## config.mk

```make
export PLATFORM = asap7
export DESIGN_NAME = positron_layer_serializer
export DESIGN_NICKNAME = d
export VERILOG_FILES = /design/src/rtl/posit_defines.sv /design/src/rtl/positron_layer_serializer_result_bank.sv /design/src/rtl/positron_layer_serializer.sv
export SDC_FILE = /design/constraint.sdc
export NUM_CORES = 1
export LEC_CHECK = 0
export ABC_AREA = 0
export BUFFER_PORTS_ARGS = -buffer_cell BUFx2_ASAP7_75t_R
export CELL_PAD_IN_SITES_DETAIL_PLACEMENT = 0
export CELL_PAD_IN_SITES_GLOBAL_PLACEMENT = 1
export CORE_ASPECT_RATIO = 1.1
export CORE_MARGIN = 0.75
export CORE_UTILIZATION = 35
export CORNER = BC
export DETAILED_ROUTE_END_ITERATION = 12
export GPL_TIMING_DRIVEN = 0
export PLACE_DENSITY = 0.66
export SETUP_SLACK_MARGIN = 10.0
export SYNTH_ARGS = -nofsm -noshare
export SYNTH_HDL_FRONTEND = slang
export SYNTH_SLANG_ARGS = --single-unit
export TNS_END_PERCENT = 100
```

## constraint.sdc

```tcl
# times in ps, capacitances in fF
create_clock -name clk -period 480 [get_ports clk]
set_input_delay 72 -clock clk [delete_from_list [all_inputs] [get_ports clk]]
set_output_delay 72 -clock clk [all_outputs]
set_load 1 [all_outputs]
```

## src/rtl/posit_defines.sv

```systemverilog
// Shared types and helpers for the positron datapath blocks.
package posit_defines;

  typedef enum logic {SER_IDLE, SER_STREAM} serializer_state_t;

  // Ceiling log2; log2(1) = 0, callers clamp where a zero width is unusable.
  function automatic int log2(input int n);
    for (int r = 0; r < 31; r++) begin
      if ((1 << r) >= n) return r;
    end
    return 31;
  endfunction

endpackage

```

## src/rtl/positron_layer_serializer_result_bank.sv

```systemverilog
// One ping-pong bank: per-lane result registers, lane-valid mask and full flag.
module positron_result_bank #(
  parameter int POSIT_WIDTH = 4,
  parameter int NB_POSITRON = 16,
  parameter int IDX_WIDTH   = 4
) (
  input  logic                            clk,
  input  logic                            rst,
  input  logic [NB_POSITRON-1:0]          cap_en,
  input  logic [NB_POSITRON*POSIT_WIDTH-1:0] cap_data,
  input  logic                            release_full,
  input  logic [IDX_WIDTH-1:0]            idx,
  output logic [POSIT_WIDTH-1:0]          rd_data,
  output logic [NB_POSITRON-1:0]          valid,
  output logic                            full,
  output logic                            complete
);

  logic [POSIT_WIDTH-1:0] mem [NB_POSITRON];
  logic [NB_POSITRON-1:0] valid_next;

  assign valid_next = valid | cap_en;
  // A bank that is full or draining never sees captures, so its mask stays 0.
  assign complete   = &valid_next;
  assign rd_data    = mem[idx];

  always_ff @(posedge clk or posedge rst) begin
    if (rst) begin
      valid <= '0;
      full  <= 1'b0;
    end else if (complete) begin
      valid <= '0;
      full  <= 1'b1;
    end else begin
      valid <= valid_next;
      if (release_full) full <= 1'b0;
    end
  end

  always_ff @(posedge clk or posedge rst) begin
    if (rst) begin
      for (int i = 0; i < NB_POSITRON; i++) mem[i] <= '0;
    end else begin
      for (int i = 0; i < NB_POSITRON; i++) begin
        if (cap_en[i]) mem[i] <= cap_data[i*POSIT_WIDTH +: POSIT_WIDTH];
      end
    end
  end

endmodule

```

## src/rtl/positron_layer_serializer.sv

```systemverilog
// Gathers one end-of-window posit per upstream lane into a ping-pong bank and
// replays each completed bank as a single serial window to the next layer.
module positron_layer_serializer
  import posit_defines::*;
#(
  parameter int POSIT_WIDTH = 4,
  parameter int NB_POSITRON = 16
) (
  input  logic                               clk,
  input  logic                               rst,
  input  logic [NB_POSITRON-1:0]             rts_i,
  input  logic [NB_POSITRON-1:0]             eow_i,
  input  logic [NB_POSITRON*POSIT_WIDTH-1:0] posit_i,
  output logic [NB_POSITRON-1:0]             rtr_o,
  input  logic                               rtr_i,
  output logic                               rts_o,
  output logic                               sow_o,
  output logic                               eow_o,
  output logic [POSIT_WIDTH-1:0]             posit_o
);

  localparam int IDX_WIDTH = (log2(NB_POSITRON) < 1) ? 1 : log2(NB_POSITRON);
  localparam logic [IDX_WIDTH-1:0] LAST_IDX = IDX_WIDTH'(NB_POSITRON - 1);
  localparam logic [0:0] ST_IDLE   = 1'(SER_IDLE);
  localparam logic [0:0] ST_STREAM = 1'(SER_STREAM);

  logic [0:0]             state;
  logic                   fill_ptr;
  logic                   drain_ptr;
  logic [IDX_WIDTH-1:0]   idx;
  logic [NB_POSITRON-1:0] cap;
  logic                   streaming;
  logic                   last_beat;
  logic                   release_drain;

  logic [1:0]             bank_full;
  logic [1:0]             bank_complete;
  logic [NB_POSITRON-1:0] bank_valid [2];
  logic [POSIT_WIDTH-1:0] bank_rd    [2];

  for (genvar b = 0; b < 2; b++) begin : g_bank
    positron_result_bank #(
      .POSIT_WIDTH (POSIT_WIDTH),
      .NB_POSITRON (NB_POSITRON),
      .IDX_WIDTH   (IDX_WIDTH)
    ) u_bank (
      .clk          (clk),
      .rst          (rst),
      .cap_en       ((fill_ptr == 1'(b)) ? cap : '0),
      .cap_data     (posit_i),
      .release_full (release_drain && (drain_ptr == 1'(b))),
      .idx          (idx),
      .rd_data      (bank_rd[b]),
      .valid        (bank_valid[b]),
      .full         (bank_full[b]),
      .complete     (bank_complete[b])
    );
  end

  // Ready comes only from registered bank state; rts_i never reaches rtr_o.
  assign rtr_o = (rst || bank_full[fill_ptr]) ? '0 : ~bank_valid[fill_ptr];
  assign cap   = rts_i & eow_i & rtr_o;

  assign streaming     = (state == ST_STREAM);
  assign last_beat     = (idx == LAST_IDX);
  assign release_drain = streaming && rtr_i && last_beat;

  always_ff @(posedge clk or posedge rst) begin
    if (rst) begin
      fill_ptr <= 1'b0;
    end else if (bank_complete[fill_ptr]) begin
      fill_ptr <= ~fill_ptr;
    end
  end

  always_ff @(posedge clk or posedge rst) begin
    if (rst) begin
      state     <= ST_IDLE;
      idx       <= '0;
      drain_ptr <= 1'b0;
    end else begin
      case (state)
        ST_IDLE: begin
          if (bank_full[drain_ptr]) begin
            state <= ST_STREAM;
            idx   <= '0;
          end
        end
        default: begin
          if (rtr_i) begin
            if (last_beat) begin
              state     <= ST_IDLE;
              idx       <= '0;
              drain_ptr <= ~drain_ptr;
            end else begin
              idx <= idx + 1'b1;
            end
          end
        end
      endcase
    end
  end

  assign rts_o   = streaming;
  assign sow_o   = streaming && (idx == '0);
  assign eow_o   = streaming && last_beat;
  assign posit_o = streaming ? bank_rd[drain_ptr] : '0;

endmodule

```

==> qor.txt <==
Run status = complete, no violations
Minimum clock period after layout = 380 ps
Total gr overflow = 0
Buffers on Ports = 121
H-tree depth = 4
Register area share after synthesis = 48.3%
Reg-to-reg startpoint = g_bank[0].u_bank.full
Crit path from = idx[1]
Highest-delay cell along the critical path = DFFASRHQNx1
Fin cells = 1347
Simple-gate area share of the yosys netlist = 20.1%
Top cell type's share of synthesized area = 48.3%
Final hold vios = 0
Adder-cell area share of the yosys netlist = 0%
CTS tree = done
Critical path class = reg -> out
Cts hold-fix bufs = 0
Mapped Area = 133 sq um
Post-cts resize count = 0
Final WS setup = 100 ps
Total core area = 375 sq um
Synth area leader = DFFASRHQNx1
Startpoint types = register
Pre-CTS setup slack = 117 ps
Clock Tree Buf Depth = 2
Drt first pass iters = 4
Gp weighted congestion = 0.567
Post-Syn Instances = 874
Row count = 75
CP arrival = 308 ps
Commonest non-fill, non-tap cells in the layout = NAND2x1 (177), DFFASRHQNx1 (169), TIEHIx1 (169), BUFx2 (155), OA21x2 (147)
Vias per cell = 7.34
DRC = 0
RSZ-0062 raised after global routing = false
Crit-path cells = BUFx2 > INVx1 > AND2x2 > BUFx2 > AO221x1 > AO21x1 > AND3x1 > AOI221x1 > BUFx2
Average wire per standard cell = 2.56 um
Largest family of logic cells by synthesized area = compound AO/OA/AOI/OAI gates
DPL Wire Length = 2630 um
Io pins = 122
Setup Fix Bufs, Post-CTS = 0
Routed vias = 9889
Hold slack = 20.6 ps
Cell mode on critical path = BUFx2
Worst-Margin Slew = 146 ps
# clock sinks = 169
CP Max Fanout = 10
Share of post-route cells with drive strength above 1 = 36.7%
Number of CTS-inserted buffers = 17
Fin crit share = 79.1%
Seq pwr share = 40.3%
Final ANT Viol Nets = 0
Fin util = 42.4%
Die ar. = 439 sq um
Worst EP required = 408 ps
Syn Area/Cell = 0.152 sq um
Cells after DPL = 1315
Clk pin slew, worst setup/hold paths = 15 ps
Post-route setup TNS = 0 ps
Yosys cell types = 35
# setup viols final = 0
P_int = 1.28 mW
Initial core utilization = 35.3%
Net Sw Frac = 32.5%
Commonest non-fill, non-tap cell in the layout = NAND2x1
Starting DRT DRC Count = 186
Final Max Tran Viols = 0
Top cells by area, synth = DFFASRHQNx1 (48%), NAND2x1 (12%), OA21x2 (11%), AO21x1 (6.0%), AND2x2 (4.1%)
Post-synthesis compound-gate area fraction = 26.6%
Clk root buf = BUFx4
Pwr dens = 11900 nW/um^2
CP peak stage delay = 39 ps
Syn-to-layout area delta = 20.0%
Die Y = 21.9 um
Xor/xnor share of the synthesized area = 0.121%
FMAX = 2630 MHz
Max-Cap Viols = 0
Slew HR = 54.5%
Nets = 1283
Switching power = 615 uW
Clock Skew = 4.78 ps
Hold path start = posit_i[4]
VDD IR-drop max = 0.00298 V
YS warnings = 1
P_leak = 90.1 nW
Global-route wire length before repair = 5130 um
Vias in the first global route = 8706
Largest net degree at the start of global routing = 69
DRT Wirelength = 3450 um
Clock Latency Late Sink = 65 ps
Total Routing Usage GR = 9.56%
Clock Power Share = 24.8%
HP Class = in -> reg
Number of synthesized register bits = 169
Comb power frac = 34.9%
Die width = 20.1 um
CP Capture Type = primary output
N_diodes = 0
==> worst max-delay path, delay by kind of cell, from the launching register on <==
family	cells	cell delay, ps
buffers and inverters	4	97
AOI/OAI and AO/OA	3	52
DFF	1	39
and+or+nand+nor	2	51
==> sequential cells by signal, indices dropped and copies added, names as in the netlist <==
signal / flops
drain_ptr: 1
g_bank.u_bank.mem: 128
fill_ptr: 1
g_bank.u_bank.full: 2
g_bank.u_bank.valid: 32
idx: 4
rts_o: 1
==> stage by stage <==
stage | area [sq um] | power (mW)
after global routing | 159 | 1.95
after global placement | 153 | 1.44
after floorplan | 140 | 1.30
after detailed placement | 154 | 1.43
after CTS | 159 | 1.90
final | 159 | 1.89
==> kinds of logic (layout without fill, tap and decap cells) <==
| group | count (synthesis) | count (layout) |
|---|---|---|
| compound gates | 319 | 319 |
| xor+xnor | 1 | 1 |
| buf+inv | 87 | 242 |
| flops | 169 | 169 |
| other cells | 1 | 169 |
| simple gates | 297 | 297 |
==> final timing paths <==
| check | to | slack [ps] | depth (start not counted) |
|---|---|---|---|
| worst max register to register | g_bank[1].u_bank.valid[11] | 197 | 9 |
| max in group asynchronous | g_bank[1].u_bank.mem[23] | 318 | 4 |
| min in group asynchronous | g_bank[0].u_bank.valid[14] | 55 | 3 |
| worst min register to register | g_bank[0].u_bank.valid[1] | 43 | 1 |
| worst max-delay path | posit_o[3] | 100 | 9 |
| worst min-delay path | g_bank[0].u_bank.mem[56] | 21 | 2 |
==> power groups by stage <==
| stage | Combinational [mW] | Clock [mW] | Sequential (mW) |
|---|---|---|---|
| 2_1_floorplan | 0.540 | 0 | 0.762 |
| 3_3_place_gp | 0.655 | 0 | 0.782 |
| 3_5_place_dp | 0.660 | 0 | 0.773 |
| 4_1_cts | 0.662 | 0.474 | 0.763 |
| 5_1_grt | 0.692 | 0.492 | 0.770 |
| 6_report | 0.660 | 0.470 | 0.762 |
==> final cells by class <==
type,count,area [sq um]
fill,1939,216
sequential,169,64.1
multi-input combinational,617,62.0
timing repair buffer,123,9.46
tie,169,7.39
buffer,54,4.94
tap,150,4.37
clock buffer,21,3.98
inverter,33,1.52
clock inverter,11,1.25
==> per-layer routing <==
metal,up-vias,GRT usage (%),wire [um]
M1,3514,-,-
M5,0,1.85,67
M2,5768,23.2,1410
M3,523,19.5,1730
M7,-,0,0
M4,84,2.13,246
M6,0,0,0
==> cells in the mapped netlist, drive strengths merged <==
master,number
INV,33
OR3,2
OA31,2
OR2,2
AND5,1
AO22,4
OA21,147
OR5,12
XNOR2,1
NOR2,5
AND4,3
AND3,25
AO31,8
AO32,2
AO33,5
OR4,6
BUF,54
DFFASRHQN,169
AOI21,18
AOI221,5
NAND3,1
NAND2,178
TIEHI,1
AO221,35
AND2,62
AOI22,1
AO21,91
OAI21,1
Note: power is estimated with default switching activity, not from simulation.
